[src/rtl/regfile_mp_if.sv]
`default_nettype none
// ============================================================================
// Module      : regfile_mp_if
// Description : Bus bundle for the multi-port register file.
//               The master side (issue/writeback stages) drives read
//               addresses, the two write ports and the issue port. The
//               slave side (the register file) returns read data, per-port
//               busy flags, ready and wr_conflict.
// Revision    : 1.0 - initial release
// ============================================================================
interface regfile_mp_if #(
    parameter int XLEN  = 32,
    parameter int NREG  = 32,
    parameter int NREAD = 2
);
    localparam int AW = $clog2(NREG);

    logic [NREAD*AW-1:0]   rd_addr;
    logic [NREAD*XLEN-1:0] rd_data;
    logic [NREAD-1:0]      rd_busy;
    logic                  wa_en;
    logic [AW-1:0]         wa_addr;
    logic [XLEN-1:0]       wa_data;
    logic                  wb_en;
    logic [AW-1:0]         wb_addr;
    logic [XLEN-1:0]       wb_data;
    logic                  iss_en;
    logic [AW-1:0]         iss_addr;
    logic                  ready;
    logic                  wr_conflict;

    modport master (
        output rd_addr, wa_en, wa_addr, wa_data, wb_en, wb_addr, wb_data,
               iss_en, iss_addr,
        input  rd_data, rd_busy, ready, wr_conflict
    );

    modport slave (
        input  rd_addr, wa_en, wa_addr, wa_data, wb_en, wb_addr, wb_data,
               iss_en, iss_addr,
        output rd_data, rd_busy, ready, wr_conflict
    );
endinterface
`default_nettype wire

[src/rtl/regfile_mp.sv]
`default_nettype none
// ============================================================================
// Module      : regfile_mp
// Description : Multi-port integer register file with two write ports
//               (B has priority over A), zero-cycle write-to-read bypass,
//               per-register busy scoreboard and a post-reset sequential
//               clear engine (one entry per cycle, no flash clear).
// Ports       : clk  - clock, all state on rising edge
//               rst  - synchronous active-high reset
//               bus  - regfile_mp_if.slave: read ports, write ports A/B,
//                      issue port, ready and wr_conflict
// Revision    : 1.0 - initial release
// ============================================================================
module regfile_mp #(
    parameter int XLEN  = 32,
    parameter int NREG  = 32,
    parameter int NREAD = 2
) (
    input  logic          clk,
    input  logic          rst,
    regfile_mp_if.slave   bus
);
    localparam int AW = $clog2(NREG);

    localparam logic [0:0]    c_st_clear = 1'b0;
    localparam logic [0:0]    c_st_run   = 1'b1;
    localparam logic [AW-1:0] c_last_idx = AW'(NREG - 1);

    logic [0:0]      r_state;
    logic [0:0]      w_state_nxt;
    logic [AW-1:0]   r_cnt;
    logic [XLEN-1:0] r_mem [NREG];
    logic [NREG-1:0] r_busy;
    logic [NREG-1:0] w_busy_nxt;
    logic            r_wr_conflict;
    logic            w_ready;
    logic            w_wa_hit;
    logic            w_wb_hit;
    logic            w_iss_hit;

    // ---------------- FSM: state register ----------------
    always_ff @(posedge clk) begin
        if (rst) begin
            r_state <= c_st_clear;
        end else begin
            r_state <= w_state_nxt;
        end
    end

    // ---------------- FSM: next state ----------------
    always_comb begin
        w_state_nxt = r_state;
        if (r_state == c_st_clear && r_cnt == c_last_idx) begin
            w_state_nxt = c_st_run;
        end
    end

    // ---------------- FSM: outputs ----------------
    // ready comes straight off the state flop, so it is registered.
    always_comb begin
        w_ready = (r_state == c_st_run);
    end

    // Accepted operations: only in RUN and never to register 0.
    assign w_wa_hit  = w_ready & bus.wa_en  & (bus.wa_addr  != '0);
    assign w_wb_hit  = w_ready & bus.wb_en  & (bus.wb_addr  != '0);
    assign w_iss_hit = w_ready & bus.iss_en & (bus.iss_addr != '0);

    // Clear counter: restarts on every reset, walks the array in CLEAR.
    always_ff @(posedge clk) begin
        if (rst) begin
            r_cnt <= '0;
        end else if (r_state == c_st_clear) begin
            r_cnt <= r_cnt + AW'(1);
        end
    end

    // Storage is deliberately not reset; the clear engine zeroes it so the
    // array can map onto RAM. Port B is written last, so on an address
    // collision its value is the one that sticks.
    always_ff @(posedge clk) begin
        if (!rst) begin
            if (r_state == c_st_clear) begin
                r_mem[r_cnt] <= '0;
            end else begin
                if (w_wa_hit) r_mem[bus.wa_addr] <= bus.wa_data;
                if (w_wb_hit) r_mem[bus.wb_addr] <= bus.wb_data;
            end
        end
    end

    // Scoreboard: writes clear, then issue sets, so a same-cycle issue wins.
    always_comb begin
        w_busy_nxt = r_busy;
        if (w_wa_hit)  w_busy_nxt[bus.wa_addr]  = 1'b0;
        if (w_wb_hit)  w_busy_nxt[bus.wb_addr]  = 1'b0;
        if (w_iss_hit) w_busy_nxt[bus.iss_addr] = 1'b1;
    end

    always_ff @(posedge clk) begin
        if (rst) begin
            r_busy        <= '0;
            r_wr_conflict <= 1'b0;
        end else begin
            r_busy        <= w_busy_nxt;
            r_wr_conflict <= w_wa_hit & w_wb_hit & (bus.wa_addr == bus.wb_addr);
        end
    end

    assign bus.ready       = w_ready;
    assign bus.wr_conflict = r_wr_conflict;

    // ---------------- read ports with bypass ----------------
    for (genvar k = 0; k < NREAD; k++) begin : g_rd
        logic [AW-1:0]   w_addr;
        logic            w_active;
        logic            w_wa_match;
        logic            w_wb_match;
        logic [XLEN-1:0] w_data;
        logic            w_busy;

        assign w_addr     = bus.rd_addr[k*AW +: AW];
        assign w_active   = w_ready & (w_addr != '0);
        // The hit terms already imply RUN and a nonzero address.
        assign w_wa_match = w_wa_hit & (bus.wa_addr == w_addr);
        assign w_wb_match = w_wb_hit & (bus.wb_addr == w_addr);

        always_comb begin
            w_data = '0;
            if (w_active) begin
                if (w_wb_match)      w_data = bus.wb_data;
                else if (w_wa_match) w_data = bus.wa_data;
                else                 w_data = r_mem[w_addr];
            end
        end

        // A write landing this cycle resolves the hazard for the reader.
        assign w_busy = w_active & r_busy[w_addr] & ~(w_wa_match | w_wb_match);

        assign bus.rd_data[k*XLEN +: XLEN] = w_data;
        assign bus.rd_busy[k]              = w_busy;
    end

endmodule
`default_nettype wire

[src/flat_wrapper.sv]
// flat-port wrapper written by rule: the top's interface ports become plain ports
module regfile_mp_flat 
#(
    parameter int XLEN  = 32,
    parameter int NREG  = 32,
    parameter int NREAD = 2
)
  (clk, rst, bus_rd_addr, bus_wa_en, bus_wa_addr, bus_wa_data, bus_wb_en, bus_wb_addr, bus_wb_data, bus_iss_en, bus_iss_addr, bus_rd_data, bus_rd_busy, bus_ready, bus_wr_conflict);
  regfile_mp_if #(.XLEN(XLEN), .NREG(NREG), .NREAD(NREAD)) bus_i ();
  input  logic clk;
  input  logic rst;
  input wire logic [$bits(bus_i.rd_addr)-1:0] bus_rd_addr;
  input wire logic [$bits(bus_i.wa_en)-1:0] bus_wa_en;
  input wire logic [$bits(bus_i.wa_addr)-1:0] bus_wa_addr;
  input wire logic [$bits(bus_i.wa_data)-1:0] bus_wa_data;
  input wire logic [$bits(bus_i.wb_en)-1:0] bus_wb_en;
  input wire logic [$bits(bus_i.wb_addr)-1:0] bus_wb_addr;
  input wire logic [$bits(bus_i.wb_data)-1:0] bus_wb_data;
  input wire logic [$bits(bus_i.iss_en)-1:0] bus_iss_en;
  input wire logic [$bits(bus_i.iss_addr)-1:0] bus_iss_addr;
  output wire logic [$bits(bus_i.rd_data)-1:0] bus_rd_data;
  output wire logic [$bits(bus_i.rd_busy)-1:0] bus_rd_busy;
  output wire logic [$bits(bus_i.ready)-1:0] bus_ready;
  output wire logic [$bits(bus_i.wr_conflict)-1:0] bus_wr_conflict;
  assign bus_i.rd_addr = bus_rd_addr;
  assign bus_i.wa_en = bus_wa_en;
  assign bus_i.wa_addr = bus_wa_addr;
  assign bus_i.wa_data = bus_wa_data;
  assign bus_i.wb_en = bus_wb_en;
  assign bus_i.wb_addr = bus_wb_addr;
  assign bus_i.wb_data = bus_wb_data;
  assign bus_i.iss_en = bus_iss_en;
  assign bus_i.iss_addr = bus_iss_addr;
  assign bus_rd_data = bus_i.rd_data;
  assign bus_rd_busy = bus_i.rd_busy;
  assign bus_ready = bus_i.ready;
  assign bus_wr_conflict = bus_i.wr_conflict;
  regfile_mp #(.XLEN(XLEN), .NREG(NREG), .NREAD(NREAD)) u_core (.clk(clk), .rst(rst), .bus(bus_i));
endmodule
[config.mk]
export PLATFORM = asap7
export DESIGN_NAME = regfile_mp_flat
export DESIGN_NICKNAME = d
export VERILOG_FILES = /design/src/rtl/regfile_mp_if.sv /design/src/rtl/regfile_mp.sv /design/src/flat_wrapper.sv
export SDC_FILE = /design/constraint.sdc
export NUM_CORES = 2
export LEC_CHECK = 0
export BUFFER_PORTS_ARGS = -buffer_cell BUFx3_ASAP7_75t_R
export CAP_MARGIN = 15
export CORE_MARGIN = 2
export CORE_UTILIZATION = 58
export CORNER = WC
export CTS_CLUSTER_SIZE = 20
export DETAILED_ROUTE_END_ITERATION = 12
export PLACE_DENSITY = 0.77
export SLEW_MARGIN = 25
export SYNTH_ARGS = -nofsm -noshare
export SYNTH_HDL_FRONTEND = slang
export SYNTH_SLANG_ARGS = --single-unit
[constraint.sdc]
# times in ps, capacitances in fF
create_clock -name clk -period 580 [get_ports clk]
set_input_delay 58 -clock clk [delete_from_list [all_inputs] [get_ports clk]]
set_output_delay 58 -clock clk [all_outputs]
set_load 2 [all_outputs]
# Yosys cells after proc, flatten, opt, wreduce, memory -nomap -nowiden
# Memory sizes are Yosys's and may differ from the RTL's.
# Index checks and enable logic that the tools add are counted.
# word_totals
mem_bits_ro	0
output_inout_bits	68
latch_bits	0
ff_bits	39
n_memories	1
mem_bits_rw	1024
inputBits	94
# mem_list
name	depth	word_bits	rd	rd_ports_with_merged_regs	write_ports	line_no	text
u_core.r_mem	32	32	2	0	2	regfile_mp.sv:32	logic [XLEN-1:0] r_mem [NREG];
# classes
muxes	33
n_mul	0
eq_ne	6
magnitude_cmp	8
div	0
n_addsub	1
shifts	0
n_bitwise	28
n_reduce_logical	10
# ops
operator	n
$mux 32	10
$and 32x32->32	2
$not 32->32	2
$or 32x32->32	1
$reduce_or 32->1	1
$lt 5x6->1 const B	5
$eq 5x5->1	5
$reduce_bool 5->1	5
$and 1x1->1	18
$mux 1	17
$demux 1 s5	3
$ge 5x1->1 const B	3
$bmux 1 s5	2
$add 5x1->5 const B	1
$eq 5x5->1 const B	1
$mux 5	1
$logic_and 1x1->1	4
$not 1->1	3
$or 1x1->1	2

# Depth between registers and ports, before layout
# depth
ltp_word	11
ltp_mapped	13
ltp_nobuf	7

# Worst setup path before layout
# No wires, ideal clock.
# synth_timing
path_type	register to output
start	register u_core.r_state (netlist: u_core.bus.ready)
end	output port bus_rd_data[52]
setup_slack_ps	-25.3
stages_incl_launch_ff	12
t_arrival_ps	547.3
t_required_ps	522.0
n_path_buf	5
cell_sequence	DFFHQNx1 BUFx3 INVx2 BUFx2 AND3x1 BUFx2 NAND2x1 BUFx2 OA211x2 AO32x1 AO32x1 BUFx2
# synth_between
elab_chain_len	6
elab_cells_between_ends	10
classes_between	mux (3); bitwise (7)
# synth_rtl
item	line_no	text
from (decl)	regfile_mp.sv:29	logic [0:0] r_state;
from (signal assigned)	regfile_mp.sv:44	r_state <= c_st_clear;
from (signal assigned)	regfile_mp.sv:46	r_state <= w_state_nxt;
$and 1x1->1 (2 in a row)	regfile_mp.sv:65	assign w_wa_hit = w_ready & bus.wa_en & (bus.wa_addr != '0);
$and 1x1->1	regfile_mp.sv:125	assign w_wa_match = w_wa_hit & (bus.wa_addr == w_addr);
$mux 32	regfile_mp.sv:132	else if (w_wa_match) w_data = bus.wa_data;
$mux 32	regfile_mp.sv:131	if (w_wb_match) w_data = bus.wb_data;
$mux 32 (*)	regfile_mp.sv:130	if (w_active) begin
to (decl)	flat_wrapper.sv:21	output wire logic [$bits(bus_i.rd_data)-1:0] bus_rd_data;
# Every way passes the cells marked *; elsewhere a longest branch is shown, timed or not.

# Worst setup path in the final report
# layout_timing
start	register u_core.r_state (netlist: u_core.bus.ready)
end	output port bus_rd_data[58]
# The elaborated chain is that of the path after synthesis.

==> results.json <==
{
  "outcome": "finished with violations",
  "failed_checks": "setup timing",
  "cp-end-kind": "output pin",
  "setup_viol": 1088,
  "synth_nets": 8757,
  "tns_ps": -55435,
  "root_buffer": "BUFx8",
  "totalWireLength_mm": 47.9,
  "chipWidth_um": 46.3,
  "power.density_mw_per_mm2": 3670,
  "r2r-start": "u_core.bus.ready",
  "core_sq_mm": 0.00176,
  "arrival_ps": 648,
  "syn-mean-instance-area_sq_um": 0.120,
  "grt_overflow": 0,
  "place_inst": 9216,
  "period_needed_ps": 706,
  "worst_pin_slew_ps": 280,
  "dieArea_sq_mm": 0.00214,
  "cpPeakStageDelay_ps": 88,
  "tritoncts": "done",
  "synth_cell_type_count": 44,
  "instances_no_fill": 9585,
  "synth_ff_type": "DFFHQNx1",
  "crit_type": "reg2out",
  "routedWlPerCell_um": 5.00,
  "path_cells": "INVx2 -> BUFx6f -> AND3x4 -> AND4x2 -> NAND2x2 -> BUFx6f -> OA211x2 -> AO21x1 -> AND2x4 -> BUFx6f",
  "power_leakage_nw": 17100,
  "htreeDepth": 3,
  "ys_seq_area_frac": 0.299,
  "ff2ff_setup_slack_ps": -93,
  "critPathMaxFanout": 5,
  "ys_warn_count": 1,
  "fin_area_sq_mm": 0.00116,
  "ant_nets": 0,
  "clock_sinks": 1062,
  "relSlewSlack": 0.125,
  "grt_first_pass_wirelength_mm": 61.9,
  "hold_viol_final": 0,
  "cap_violations": 0,
  "drv_slew": 0,
  "path_clk_slew_ps": 24,
  "hold_path_end": "u_core.r_mem[16][30]",
  "num_vias": 106572,
  "first_iter_violations": 4778,
  "path_common_cell": "BUFx6f",
  "p_total_mw": 4.27,
  "hold_class": "in2reg",
  "drive_above_1_share": 0.419,
  "fmax_mhz": 1420,
  "startpoint_type": "flop",
  "insertion_delay_ps": 160,
  "clock_skew_ps": 13.5,
  "crit_required_ps": 522,
  "hold_start": "bus_wb_data[30]",
  "drc": 0,
  "grt_use_total": 0.248,
  "synth_common_cells": "1093 x OA211x2, 1062 x DFFHQNx1, 1032 x NAND2x1",
  "layout_setup_ws_ps": -126,
  "synth_top_area_frac": 0.299,
  "antenna_cells": 0,
  "layout.nets": 9252,
  "cts_buffer_depth": 3,
  "synth_area_sq_mm": 0.00104,
  "via_per_inst": 11.1,
  "min_path_cells": 3,
  "io_buffers": 161,
  "synth_seq_cells": 1062,
  "ys_top_cells_by_area": "DFFHQNx1 30%, OA211x2 12%, NAND2x1 8.7%, BUFx2 6.8%, AO221x1 5.0%",
  "grt_pass1_vias": 85754,
  "irDropWorstVdd_v": 0.00306,
  "r2r-end": "u_core.r_mem[7][10]",
  "gp_congestion": 0.728,
  "netlist_instances": 8663,
  "die_y_um": 46.3,
  "start_util": 0.587,
  "grt_max_degree": 47,
  "yosysTopAreaCell": "DFFHQNx1",
  "dpl.hpwl_mm": 32.0,
  "row_count": 155,
  "slowest_stage": "DFFHQNx1",
  "synth.most_common_cell": "OA211x2",
  "period_share": 1.22,
  "worstRegToRegCells": 15,
  "drtPass1Iterations": 8,
  "place_area_sq_mm": 0.00109,
  "area_growth_pct": 12.2,
  "async_flop_share": 0,
  "io_pins": 162,
  "rsz0062_at_grt": "yes",
  "numCtsBuffers": 66
}
-- layout by cell type, fill, tap and decap left out, drive strengths merged, types with 2 or more instances in the layout --
cell type,n
NOR2,205
AOI211,3
AOI221,12
AO21,538
CKINVDC,4
NAND2,1033
BUF,1567
AO22,54
OA21,189
OR2,132
AO33,8
AND4,12
OA222,163
AOI22,9
AND2,351
AO221,356
OAI22,2
AO222,175
XNOR2,27
OA22,14
OR3,295
AO32,70
OA211,1093
OR4,65
OAI21,42
INV,858
AOI21,366
OR5,22
OA33,20
NAND3,2
AND3,436
DFFHQN,1062
AND5,11
-- how the worst max path moves through the flow --
stage | startpoint | endpoint | slack, ps | cells past startpoint
6_report | u_core.bus.ready | bus_rd_data[58] | -126 | 10
5_1_grt | u_core.bus.ready | bus_rd_data[53] | -133 | 10
4_1_cts | u_core.bus.ready | bus_rd_data[53] | -116 | 10
3_5_place_dp | bus_wa_addr[4] | u_core.r_mem[17][11] | -43 | 10
3_3_place_gp | bus_rd_addr[7] | bus_rd_data[51] | -40 | 9
2_1_floorplan | u_core.bus.ready | bus_rd_data[52] | -5 | 11
-- kinds of logic after synthesis --
logic type	synth area share
AOI/OAI and AO/OA	0.366
and+or+nand+nor	0.219
buffers and inverters	0.112
DFF	0.299
xor gates and xnor gates	0.00418
-- layout make-up --
class	count	area, sq um
Multi-Input combinational cell	5706	616
Fill cell	8588	603
Sequential cell	1062	310
Timing Repair Buffer	1467	161
Inverter	855	37.7
Clock buffer	100	24.6
Tap cell	388	11.3
Clock inverter	7	1.85
-- flip-flops by register name, summed over array words and instances (netlist names) --
register                cells
u_core.r_mem             1024
u_core.bus.ready            1
u_core.r_busy              31
u_core.bus.wr_conflict      1
u_core.r_cnt                5
-- critical path: cells and delay by family, from the launching register on --
family / cells / cell delay (ps)
flops: 1 / 88
simple gates: 4 / 175
buf+inv: 4 / 121
compound gates: 2 / 95
-- layer usage --
metal | up-vias | global-route usage | wire length, um
M1 | 32371 | - | -
M2 | 53182 | 0.456 | 10200
M3 | 16155 | 0.430 | 19300
M4 | 3983 | 0.205 | 12700
M5 | 787 | 0.137 | 4570
M6 | 94 | 0.0198 | 1050
M7 | - | 0.00382 | 143
-- power by group --
group	switching, mW	internal, mW	total [mW]
Combinational	0.442	0.447	0.903
Clock	0.660	0.695	1.36
Sequential	0.112	1.89	2.01
-- metrics by stage --
stage	hold WS [ps]	util	worst slack, ps
after global routing	2.14	0.659	-133
after floorplan	75.6	-	-5.08
after CTS	0.207	0.654	-116
final	12.2	0.659	-126
after detailed placement	78.1	0.619	-43.5
after global placement	77.5	0.619	-40.0
-- repair_timing --
action | in CTS | in global routing
setup endpoints to repair | 336 | 1087
cloned | 34 | 11
setup buffers | 99 | 29
hold buffers | 89 | 1
pin swaps | 118 | 34
hold endpoints to repair | 719 | 1
gates resized for setup | 339 | 105
Power figures use the tool's default switching activity.
